`src/rtl/stack_mc_controller.sv`:
```
// Multicycle Moore control unit for the 8-bit stack-machine datapath.
// Sequences fetch/decode/stack/ALU/memory/jump micro-steps per clock.
module stack_mc_controller #(
  parameter int OPC_W   = 3,
  parameter int ALUOP_W = 2
) (
  input  logic               clk,
  input  logic               rst,
  input  logic [OPC_W-1:0]   OPC,
  output logic               IorD,
  output logic               memRead,
  output logic               memWrite,
  output logic               IRWrite,
  output logic               SrcA,
  output logic               SrcB,
  output logic               LdA,
  output logic               LdB,
  output logic [ALUOP_W-1:0] AluOP,
  output logic               PCWrite,
  output logic               PCSrc,
  output logic               tos,
  output logic               Push,
  output logic               Pop,
  output logic               PCWriteCond,
  output logic               MtoS,
  output logic               instDone,
  output logic [3:0]         state
);

  typedef enum logic [3:0] {
    S_IF    = 4'd0,
    S_ID    = 4'd1,
    S_POPA  = 4'd2,
    S_POPB  = 4'd3,
    S_EXE   = 4'd4,
    S_WB    = 4'd5,
    S_MEMRD = 4'd6,
    S_MPUSH = 4'd7,
    S_POPST = 4'd8,
    S_MEMWR = 4'd9,
    S_JMP   = 4'd10,
    S_JZ    = 4'd11
  } state_e;

  typedef struct packed {
    logic               iord;
    logic               memrd;
    logic               memwr;
    logic               irwr;
    logic               srca;
    logic               srcb;
    logic               lda;
    logic               ldb;
    logic [ALUOP_W-1:0] aluop;
    logic               pcwr;
    logic               pcsrc;
    logic               tos;
    logic               push;
    logic               pop;
    logic               pcwrc;
    logic               mtos;
    logic               done;
  } ctrl_t;

  state_e state_q, state_d;
  ctrl_t  ctl_q, ctl_d;
  logic   run_q;

  // run_q holds IF for one edge after reset so fetch starts cleanly
  always_comb begin
    state_d = S_IF;
    if (run_q) begin
      case (state_q)
        S_IF: state_d = S_ID;
        S_ID: begin
          unique case (1'b1)
            !OPC[2]:               state_d = S_POPA;
            OPC[2:0] == 3'b100:    state_d = S_MEMRD;
            OPC[2:0] == 3'b101:    state_d = S_POPST;
            OPC[2:0] == 3'b110:    state_d = S_JMP;
            OPC[2:0] == 3'b111:    state_d = S_JZ;
            default:               state_d = S_IF;
          endcase
        end
        S_POPA: begin
          if (OPC[1:0] == 2'b11) state_d = S_EXE;
          else                   state_d = S_POPB;
        end
        S_POPB:  state_d = S_EXE;
        S_EXE:   state_d = S_WB;
        S_MEMRD: state_d = S_MPUSH;
        S_POPST: state_d = S_MEMWR;
        default: state_d = S_IF;
      endcase
    end
  end

  // outputs are decoded from the next state and registered
  always_comb begin
    ctl_d = '0;
    case (state_d)
      S_IF: begin
        ctl_d.memrd = 1'b1;
        ctl_d.irwr  = 1'b1;
        ctl_d.srca  = 1'b1;
        ctl_d.srcb  = 1'b1;
        ctl_d.pcwr  = 1'b1;
      end
      S_ID: ctl_d.tos = 1'b1;
      S_POPA, S_POPST: begin
        ctl_d.tos = 1'b1;
        ctl_d.lda = 1'b1;
        ctl_d.pop = 1'b1;
      end
      S_POPB: begin
        ctl_d.tos = 1'b1;
        ctl_d.ldb = 1'b1;
        ctl_d.pop = 1'b1;
      end
      S_EXE: ctl_d.aluop = OPC[ALUOP_W-1:0];
      S_WB: begin
        ctl_d.push = 1'b1;
        ctl_d.done = 1'b1;
      end
      S_MEMRD: begin
        ctl_d.iord  = 1'b1;
        ctl_d.memrd = 1'b1;
      end
      S_MPUSH: begin
        ctl_d.mtos = 1'b1;
        ctl_d.push = 1'b1;
        ctl_d.done = 1'b1;
      end
      S_MEMWR: begin
        ctl_d.iord  = 1'b1;
        ctl_d.memwr = 1'b1;
        ctl_d.done  = 1'b1;
      end
      S_JMP: begin
        ctl_d.pcsrc = 1'b1;
        ctl_d.pcwr  = 1'b1;
        ctl_d.done  = 1'b1;
      end
      S_JZ: begin
        ctl_d.pcsrc = 1'b1;
        ctl_d.pcwrc = 1'b1;
        ctl_d.done  = 1'b1;
      end
      default: ctl_d = '0;
    endcase
  end

  always_ff @(posedge clk or negedge rst) begin
    if (!rst) begin
      state_q <= S_IF;
      run_q   <= 1'b0;
      ctl_q   <= '0;
    end else begin
      state_q <= state_d;
      run_q   <= 1'b1;
      ctl_q   <= ctl_d;
    end
  end

  assign IorD        = ctl_q.iord;
  assign memRead     = ctl_q.memrd;
  assign memWrite    = ctl_q.memwr;
  assign IRWrite     = ctl_q.irwr;
  assign SrcA        = ctl_q.srca;
  assign SrcB        = ctl_q.srcb;
  assign LdA         = ctl_q.lda;
  assign LdB         = ctl_q.ldb;
  assign AluOP       = ctl_q.aluop;
  assign PCWrite     = ctl_q.pcwr;
  assign PCSrc       = ctl_q.pcsrc;
  assign tos         = ctl_q.tos;
  assign Push        = ctl_q.push;
  assign Pop         = ctl_q.pop;
  assign PCWriteCond = ctl_q.pcwrc;
  assign MtoS        = ctl_q.mtos;
  assign instDone    = ctl_q.done;
  assign state       = state_q;

endmodule

```
`config.mk`:
```
export PLATFORM = asap7
export DESIGN_NAME = stack_mc_controller
export DESIGN_NICKNAME = d
export VERILOG_FILES = /design/src/rtl/stack_mc_controller.sv
export SDC_FILE = /design/constraint.sdc
export NUM_CORES = 1
export LEC_CHECK = 0
export ABC_CLOCK_PERIOD_IN_PS = 275
export BUFFER_PORTS_ARGS = -buffer_cell BUFx2_ASAP7_75t_R
export CORE_MARGIN = 1.2
export CORE_UTILIZATION = 58
export CORNER = BC
export DETAILED_ROUTE_END_ITERATION = 6
export GPL_ROUTABILITY_DRIVEN = 1
export HOLD_SLACK_MARGIN = 8.0
export PLACE_DENSITY = 0.86
export SLEW_MARGIN = 30
export SYNTH_ARGS = -nofsm -noshare
export SYNTH_HDL_FRONTEND = slang
export SYNTH_SLANG_ARGS = --single-unit
```
`constraint.sdc`:
```
# times in ps, capacitances in fF
create_clock -name clk -period 275 [get_ports clk]
set_input_delay 41.25 -clock clk [delete_from_list [all_inputs] [get_ports clk]]
set_output_delay 41.25 -clock clk [all_outputs]
set_load 5 [all_outputs]
```
==> results of run 1 <==
[worst max path at each step]
stage | to | slack (ps) | cells past startpoint
4_1_cts | AluOP[1] | 72 | 4
5_1_grt | AluOP[1] | 64 | 4
3_5_place_dp | AluOP[0] | 74 | 4
6_report | AluOP[1] | 70 | 4
3_3_place_gp | AluOP[1] | 78 | 4
2_1_floorplan | IorD | 87 | 7
[layer usage]
layer  track usage  vias to the layer above
M2           0.108                      573
M1               -                      417
M6               0                        0
M7               0                        -
M5          0.0268                        0
M3           0.113                       62
M4          0.0198                       15
[cells in the mapped netlist, types with 2 or more instances]
| library cell | count |
|---|---|
| BUFx2 | 2 |
| OR3x1 | 2 |
| OR4x1 | 2 |
| INVx3 | 3 |
| AND4x1 | 2 |
| AO21x2 | 4 |
| AND3x1 | 3 |
| OR5x1 | 2 |
| BUFx3 | 2 |
| NAND2x1 | 6 |
| AND2x2 | 3 |
| INVx2 | 2 |
| OA211x2 | 2 |
| OA21x2 | 2 |
| DFFASRHQNx1 | 21 |
| OAI22x1 | 2 |
| INVx1 | 22 |
| OAI21x1 | 4 |
| BUFx6f | 2 |
| BUFx4f | 3 |
| NOR2x1 | 3 |
| AO21x1 | 7 |
[cell families after synthesis]
group                  count (synthesis)
AND/OR/NAND/NOR                       30
other                                  1
AO/OA/AOI/OAI                         24
buffers and inverters                 37
flip-flops                            21
[layout make-up]
class	count	area, µm²
Tap cell	38	1.11
Tie cell	22	0.962
Inverter	27	1.30
Fill cell	138	7.25
Clock buffer	4	0.452
Multi-Input combinational cell	54	5.86
Timing Repair Buffer	27	1.98
Sequential cell	21	7.96
[per-stage QoR]
stage          total power [µW]  setup WS, ps  hold WS [ps]
2_1_floorplan               198          86.9          24.3
3_3_place_gp                208          77.6          51.2
3_5_place_dp                210          74.2          51.4
4_1_cts                     282          72.0          12.1
5_1_grt                     291          64.4          10.3
6_report                    281          70.1          11.7
[power by group through the flow]
stage | clock (µW) | combinational (µW) | sequential (µW)
floorplan | 0 | 101 | 97.6
global placement | 0 | 106 | 103
detailed placement | 0 | 107 | 103
CTS | 74.3 | 107 | 100
global route | 77.8 | 112 | 101
finish | 74.7 | 107 | 100
==> impl_metrics.env, run 1 <==
export IMPL_finalCriticalPeriod_ps=205
export IMPL_path_delay_family="compound AO/OA/AOI/OAI gates"
export IMPL_clock_latency_ps=35
export IMPL_detail_route_iter0_violations=25
export IMPL_regToRegEndpoint="AluOP[1]"
export IMPL_yosys_area_share_simple=0.197
export IMPL_cts_buffer_depth=2
export IMPL_grt_util_all_layers=0.0548
export IMPL_cts_tree="built"
export IMPL_m4_length_um=26
export IMPL_n_antenna_cell=0
export IMPL_floorplan_rows=19
export IMPL_worstPathCellList="OA211x2 > AO21x1 > NAND2x1 > AND4x1"
export IMPL_finalNonFillerCells=193
export IMPL_yosys_area_top_type_share=0.490
export IMPL_totalWireLength_um=248
export IMPL_clock_sink_count=21
export IMPL_yosys_top_cells_area="DFFASRHQNx1 49%, INVx1 5.9%, AO21x1 3.8%"
export IMPL_internal_power_uw=169
export IMPL_top_signal_layer_used="M5"
export IMPL_hold_violations=0
export IMPL_tightest_slew_ps=65.1
export IMPL_setup_tns_final_ps=0
export IMPL_wl_m3_um=124
export IMPL_place_port_buffers=26
export IMPL_yosysSeqAreaShare=0.490
export IMPL_synth_warning_count=1
export IMPL_final_nets=161
export IMPL_mostFrequentLayoutCells="29 x BUFx2, 22 x TIEHIx1, 22 x INVx1, 21 x DFFASRHQNx1, 7 x AO21x1"
export IMPL_critical_r2r_launch="state[0]"
export IMPL_cts_root_buffer="BUFx2"
export IMPL_worstRegToRegCells=4
export IMPL_synth_xor_area_frac=0
export IMPL_detail_route_antenna_nets=0
export IMPL_cp_data_required_time_ps=299
export IMPL_i_o_pins=27
export IMPL_max_slew_margin_rel=0.797
export IMPL_ir_drop_uv=6240
export IMPL_dp_final_hpwl_um=206
export IMPL_drcViolationCount=0
export IMPL_period_utilization=0.745
export IMPL_path_class="flop to flop"
export IMPL_synth_adder_area_share=0
export IMPL_syn_area_per_cell_um2=0.144
export IMPL_proportion_of_total_power_due_to_net_switching=0.400
export IMPL_syn2layout_area_growth_pct=20.8
export IMPL_timing_critical_path_slowest_cell_delay_ps=70
export IMPL_tritoncts_num_buffers=3
export IMPL_synth_seq_cells=21
export IMPL_netlist_instances=113
export IMPL_vias=1067
export IMPL_chipHeight_um=7.69
export IMPL_synthesized_area_fraction_occupied_by_ao_oa_aoi_and_oai_cells=0.163
export IMPL_route_detailed_vias_per_inst=5.53
export IMPL_cap_viol_max_count=0
export IMPL_unrepaired_setup_endpoints_after_global_routing="no"
export IMPL_outcome="finished, final reports clean"
export IMPL_asyncSetResetFlopFracSynth=1.00
export IMPL_grt_first_pass_wirelength_um=423
export IMPL_cts_hold_buf=0
export IMPL_finClkSkew_ps=2.89
export IMPL_timing_critical_path_fanout_max=10
export IMPL_power_share_sequential=0.356
export IMPL_post_route_util=0.730
export IMPL_firstDrtPassIters=2
export IMPL_fmaxAchievable_mhz=4880
export IMPL_via_count_of_the_first_global_routing_pass=966
export IMPL_fp_coreArea_um2=26.9
export IMPL_worst_path_buf_inv=0
export IMPL_maximum_number_of_pins_on_one_net_before_global_route_repair=22
export IMPL_synth_top_cell_by_area="DFFASRHQNx1"
export IMPL_clkSlewWorstSetupHoldPaths_ps=27
export IMPL_clkPwrFrac=0.265
export IMPL_critical_path_arrival_ps=229
export IMPL_die_width_um=7.69
export IMPL_ys_flop_type="DFFASRHQNx1"
export IMPL_main_combinational_cell_family_by_area_after_synthesis="simple AND/OR/NAND/NOR gates"
export IMPL_comb_power_share=0.378
export IMPL_post_drt_wl_per_cell_um=1.28
export IMPL_total_leakage_power_uw=0.00859
export IMPL_placed_cells=189
export IMPL_finalMaxSlewViolations=0
export IMPL_postCtsSetupRepairBufs=0
export IMPL_critical_path_startpoint_type="flop"
export IMPL_gr_total_overflow=0
export IMPL_drt_m2_wl_um=84
export IMPL_mostFrequentLayoutCell="BUFx2"
export IMPL_worstSetupStartpoint="state[0]"
export IMPL_regToRegSetupSlack_ps=70
export IMPL_post_route_cell_area_um2=19.6
export IMPL_cellPowerDensity_mw_per_mm2=14300
export IMPL_class_of_the_worst_hold_path="input port to asynchronous set/reset pin"
export IMPL_critPathCaptureType="flop"
export IMPL_drive_gt1_frac=0.342
export IMPL_total_switching_power_uw=113
export IMPL_synth_cell_type_count=34
export IMPL_ctsResizeCount=0
export IMPL_placed_area_um2=19.2
export IMPL_floorplan_initialDensity=0.604
export IMPL_cts_max_level=1
export IMPL_setup_violations_final=0
export IMPL_rd_place_congestion=0.487
export IMPL_number_of_flip_flops_in_the_largest_register=4
export IMPL_crit_slowest_cell="DFFASRHQNx1"
export IMPL_fp_dieArea_um2=59.2
export IMPL_synthesis_area_um2=16.2
Power figures use the tool's default switching activity.
==> run 2, diff against run 1 <==
- ABC_CLOCK_PERIOD_IN_PS: 275 -> 210
- CORE_UTILIZATION: 58 -> 54
- PLACE_DENSITY: 0.86 -> 0.81
- clock period: 275 -> 210 ps (I/O delays scaled with it)
==> run 2 against run 1 <==
Fmax grew 3.2%. Clock-buffer cell count stayed put. Total power grew 23%. Clock power shrank 7.0%. Wire length increased by 6.9%. Critical path depth increased by 2. First-iteration DRC count fell by 24%. Die area grew 5.1%. Register-to-register slack lost 59 ps. Via count decreased by 0.56%. Hold slack got worse by 0.70 ps.
==> impl_metrics.env, run 2 (same netlist as run 1, synthesis figures left out) <==
export IMPL_outcome="finished, final reports clean"
export IMPL_max_slew_margin_rel=0.787
export IMPL_setup_violations_final=0
export IMPL_floorplan_initialDensity=0.586
export IMPL_worstPathCellList="AND3x1 > OR4x1 > OA21x2 > OR2x6 > INVx3 > AO21x2"
export IMPL_crit_slowest_cell="DFFASRHQNx1"
export IMPL_worstRegToRegCells=6
export IMPL_tightest_slew_ps=68.3
export IMPL_placed_cells=191
export IMPL_final_nets=164
export IMPL_place_port_buffers=26
export IMPL_cts_max_level=1
export IMPL_ctsResizeCount=0
export IMPL_minimum_setup_slack_in_the_final_design_ps=11.4
export IMPL_finalNonFillerCells=196
export IMPL_cellPowerDensity_mw_per_mm2=17500
export IMPL_firstDrtPassIters=2
export IMPL_comb_power_share=0.419
export IMPL_worst_hold_slack_ps=11.0
export IMPL_unrepaired_setup_endpoints_after_global_routing="no"
export IMPL_cts_root_buffer="BUFx2"
export IMPL_power_share_sequential=0.380
export IMPL_timing_critical_path_fanout_max=8
export IMPL_dp_slack_ps=15.6
export IMPL_drcViolationCount=0
export IMPL_cp_data_required_time_ps=232
export IMPL_ir_drop_uv=9080
export IMPL_gr_total_overflow=0
export IMPL_mostFrequentLayoutCells="31 x BUFx2, 22 x TIEHIx1, 22 x INVx1, 21 x DFFASRHQNx1, 7 x AO21x1"
export IMPL_detail_route_antenna_nets=0
export IMPL_internal_power_uw=199
export IMPL_post_drt_wl_per_cell_um=1.35
export IMPL_critical_path_arrival_ps=221
export IMPL_cts_tree="built"
export IMPL_timing_critical_path_slowest_cell_delay_ps=67
export IMPL_total_leakage_power_uw=0.00862
export IMPL_finalCriticalPeriod_ps=199
export IMPL_rd_place_congestion=0.519
export IMPL_setup_tns_final_ps=0
export IMPL_proportion_of_total_power_due_to_net_switching=0.424
export IMPL_finClkSkew_ps=2.97
export IMPL_period_utilization=0.946
export IMPL_critical_path_startpoint_type="flop"
export IMPL_detail_route_iter0_violations=19
export IMPL_route_detailed_vias_per_inst=5.41
export IMPL_maximum_number_of_pins_on_one_net_before_global_route_repair=22
export IMPL_total_switching_power_uw=147
export IMPL_floorplan_rows=19
export IMPL_drive_gt1_frac=0.354
export IMPL_dp_final_hpwl_um=214
export IMPL_path_class="flop to flop"
export IMPL_class_of_the_worst_hold_path="input port to asynchronous set/reset pin"
export IMPL_cts_buffer_depth=2
export IMPL_fp_coreArea_um2=27.7
export IMPL_number_of_flip_flops_in_the_largest_register=4
export IMPL_grt_first_pass_wirelength_um=469
export IMPL_totalWireLength_um=265
export IMPL_finalMaxSlewViolations=0
export IMPL_via_count_of_the_first_global_routing_pass=1004
export IMPL_n_antenna_cell=0
export IMPL_fmaxAchievable_mhz=5030
export IMPL_chipHeight_um=7.88
export IMPL_vias=1061
export IMPL_die_width_um=7.88
export IMPL_clkPwrFrac=0.201
export IMPL_postCtsSetupRepairBufs=0
export IMPL_mostFrequentLayoutCell="BUFx2"
export IMPL_clock_sink_count=21
export IMPL_clock_latency_ps=34
export IMPL_syn2layout_area_growth_pct=21.4
export IMPL_cap_viol_max_count=0
export IMPL_tritoncts_num_buffers=3
export IMPL_clkSlewWorstSetupHoldPaths_ps=25
export IMPL_grt_util_all_layers=0.0589
export IMPL_critPathCaptureType="flop"
export IMPL_hold_violations=0
export IMPL_i_o_pins=27
export IMPL_fp_dieArea_um2=62.2
## run 2: timing repair
| item | in CTS | in global routing |
|---|---|---|
| hold buffers | 1 | 0 |
| setup endpoints to repair | 0 | 0 |
| endpoints found under the hold margin | 21 | 0 |
## run 2: final timing paths
kind,slack (ps),to,from
max,11,IorD,state[2]
max reg2reg,11,IorD,state[2]
min in group clk,14,AluOP[1],OPC[1]
min reg2reg,58,MtoS,run_q
max in group asynchronous,180,AluOP[1],rst
min,11,state[3],rst
## run 2: through the flow
step           total power, µW  area [µm²]   util
6_report                   345        19.7  0.712
5_1_grt                    359        19.7  0.712
2_1_floorplan              260        17.2      -
4_1_cts                    346        19.7  0.712
3_3_place_gp               277        19.3  0.698
3_5_place_dp               279        19.3  0.698
## run 2: final cells by class
| type | instances | area (µm²) |
|---|---|---|
| clock buffers | 4 | 0.292 |
| fillers | 144 | 7.99 |
| inverters | 27 | 1.30 |
| multi-input cells | 54 | 5.86 |
| flip-flops and latches | 21 | 7.96 |
| well taps | 38 | 1.11 |
| tie cells | 22 | 0.962 |
| repair buffers | 30 | 2.23 |
## run 2: power groups by stage
stage	logic, µW	clock network, µW	registers [µW]
final	145	69.5	131
after global routing	152	74.5	132
after CTS	145	69.9	131
after detailed placement	145	0	135
after global placement	143	0	134
after floorplan	132	0	128
## run 2: per-layer routing
metal / wire (µm) / global-route usage / up-vias
M7: 0 / 0 / -
M3: 137 / 0.121 / 64
M1: - / - / 423
M2: 81 / 0.121 / 561
M6: 0 / 0 / 0
M4: 34 / 0.0200 / 13
M5: 11 / 0.0275 / 0
## run 2: worst max-delay path: cells and delay by family (launching register included)
family / cells / cell delay, ps
buffers and inverters: 1 / 7
AO/OA/AOI/OAI: 2 / 38
flip-flops: 1 / 67
AND/OR/NAND/NOR: 3 / 73
==> run 3, diff against run 2 <==
- CORE_UTILIZATION: 54 -> 29
- PLACE_DENSITY: 0.81 -> 0.5
==> run 3 against run 2 <==
Final cell count increased by 8.2%. Critical path depth decreased by 1. Via count decreased by 1.9%. Register-to-register slack improved by 4 ps. Non-clock buffer count unchanged. Critical endpoint is now AluOP[1]. Largest cell class unchanged.
==> impl_metrics.env, run 3 (same netlist as run 1, synthesis figures left out) <==
export IMPL_drive_gt1_frac=0.354
export IMPL_grt_util_all_layers=0.0395
export IMPL_tightest_slew_ps=68.7
export IMPL_dp_slack_ps=17.8
export IMPL_timing_critical_path_fanout_max=7
export IMPL_cap_viol_max_count=0
export IMPL_wl_m3_um=135
export IMPL_placed_area_um2=19.8
export IMPL_route_detailed_vias_per_inst=4.91
export IMPL_cts_root_buffer="BUFx2"
export IMPL_totalWireLength_um=288
export IMPL_die_width_um=9.88
export IMPL_detail_route_iter0_violations=32
export IMPL_vias=1041
export IMPL_rd_place_congestion=0.490
export IMPL_outcome="finished, final reports clean"
export IMPL_layout_filler_cells=279
export IMPL_maximum_number_of_pins_on_one_net_before_global_route_repair=22
export IMPL_setup_violations_final=0
export IMPL_place_port_buffers=26
export IMPL_tritoncts_num_buffers=3
export IMPL_mostFrequentLayoutCells="30 x BUFx2, 22 x TIEHIx1, 22 x INVx1, 21 x DFFASRHQNx1, 7 x AO21x1"
export IMPL_floorplan_initialDensity=0.301
export IMPL_via_count_of_the_first_global_routing_pass=1039
export IMPL_firstDrtPassIters=2
export IMPL_i_o_pins=27
export IMPL_cp_data_required_time_ps=235
export IMPL_floorplan_rows=27
export IMPL_fmaxAchievable_mhz=5140
export IMPL_unrepaired_setup_endpoints_after_global_routing="no"
export IMPL_ctsResizeCount=0
export IMPL_hold_violations=0
export IMPL_finalNonFillerCells=212
export IMPL_placed_cells=207
export IMPL_finalMaxSlewViolations=0
export IMPL_n_antenna_cell=0
export IMPL_fp_dieArea_um2=97.7
export IMPL_dp_final_hpwl_um=234
export IMPL_number_of_flip_flops_in_the_largest_register=4
export IMPL_fp_coreArea_um2=53.9
export IMPL_post_route_cell_area_um2=20.3
export IMPL_ir_drop_uv=3060
export IMPL_period_utilization=0.926
export IMPL_path_class="flop to flop"
export IMPL_chipHeight_um=9.88
export IMPL_final_nets=164
export IMPL_clkSlewWorstSetupHoldPaths_ps=27
export IMPL_total_leakage_power_uw=0.00880
export IMPL_gr_total_overflow=0
export IMPL_mostFrequentLayoutCell="BUFx2"
export IMPL_finalCriticalPeriod_ps=195
export IMPL_cts_max_level=1
export IMPL_drt_m2_wl_um=122
export IMPL_clock_sink_count=21
export IMPL_finClkSkew_ps=2.93
export IMPL_detail_route_antenna_nets=0
export IMPL_syn2layout_area_growth_pct=25.2
export IMPL_critical_path_arrival_ps=219
export IMPL_cts_tree="built"
export IMPL_class_of_the_worst_hold_path="input port to asynchronous set/reset pin"
export IMPL_cts_buffer_depth=2
export IMPL_post_drt_wl_per_cell_um=1.36
export IMPL_grt_first_pass_wirelength_um=489
export IMPL_post_layout_total_power_uw=373
export IMPL_critical_path_startpoint_type="flop"
export IMPL_critPathCaptureType="flop"
export IMPL_cellPowerDensity_mw_per_mm2=18400
export IMPL_m4_length_um=17
export IMPL_max_slew_margin_rel=0.785
export IMPL_clock_latency_ps=35
export IMPL_minimum_setup_slack_in_the_final_design_ps=15.5
export IMPL_drcViolationCount=0
export IMPL_setup_tns_final_ps=0
## run 3: changes by cell type in the layout (fill, tap and decap cells not counted)
cell	before	now
BUFx12	0	1
BUFx2	31	30
## run 3: timing repair
| item | 4_1_cts | 5_1_grt |
|---|---|---|
| hold buffers | 1 | 0 |
| endpoints found under the hold margin | 21 | 0 |
| setup buffers | 0 | 0 |
| endpoints found under the setup margin | 0 | 0 |
## run 3: worst paths after layout
path / startpoint / endpoint / slack, ps / cells after the start
worst max-delay path: state[3] / AluOP[1] / 15 / 5
worst min-delay path: rst / instDone / 13 / 2
worst max register to register: state[3] / AluOP[1] / 15 / 5
worst min register to register: state[1] / LdB / 59 / 2
max in group asynchronous: rst / state[2] / 181 / 2
min in group clk: OPC[1] / AluOP[1] / 14 / 2
## run 3: worst max-delay path, cell delays in order, from the launching register on
cell,delay [ps]
DFFASRHQNx1,68
NAND2x1,25
OR3x1,16
OA21x2,27
OR2x6,24
AND4x1,23
## run 3: layout make-up
type,count,area (µm²),share of cell area
inverter,27,1.30,0.0638
tap,54,1.57,0.0774
sequential,21,7.96,0.391
timing repair buffer,30,2.23,0.110
clock buffer,4,0.452,0.0222
multi-input combinational,54,5.86,0.288
tie,22,0.962,0.0473
## run 3: routing by layer
layer | part of all wire | up-vias | track usage
M4 | 0.059 | 16 | 0.0148
M7 | 0 | - | 0
M1 | - | 423 | -
M3 | 0.47 | 36 | 0.0763
M6 | 0 | 0 | 0
M2 | 0.42 | 566 | 0.0839
M5 | 0.042 | 0 | 0.0179
## run 3: where the power goes
part / total [µW] / switching [µW] / leakage, µW / internal [µW]
sequential: 131 / 11.5 / 0.00223 / 119
clock: 98.3 / 46.7 / 0.000359 / 51.7
combinational: 145 / 90.3 / 0.00621 / 54.2
## run 3: metrics by stage
step | hold WS [ps] | utilization
2_1_floorplan | 14.6 | -
3_3_place_gp | 42.6 | 0.367
3_5_place_dp | 43.2 | 0.367
4_1_cts | 13.0 | 0.377
5_1_grt | 12.2 | 0.377
6_report | 12.9 | 0.377
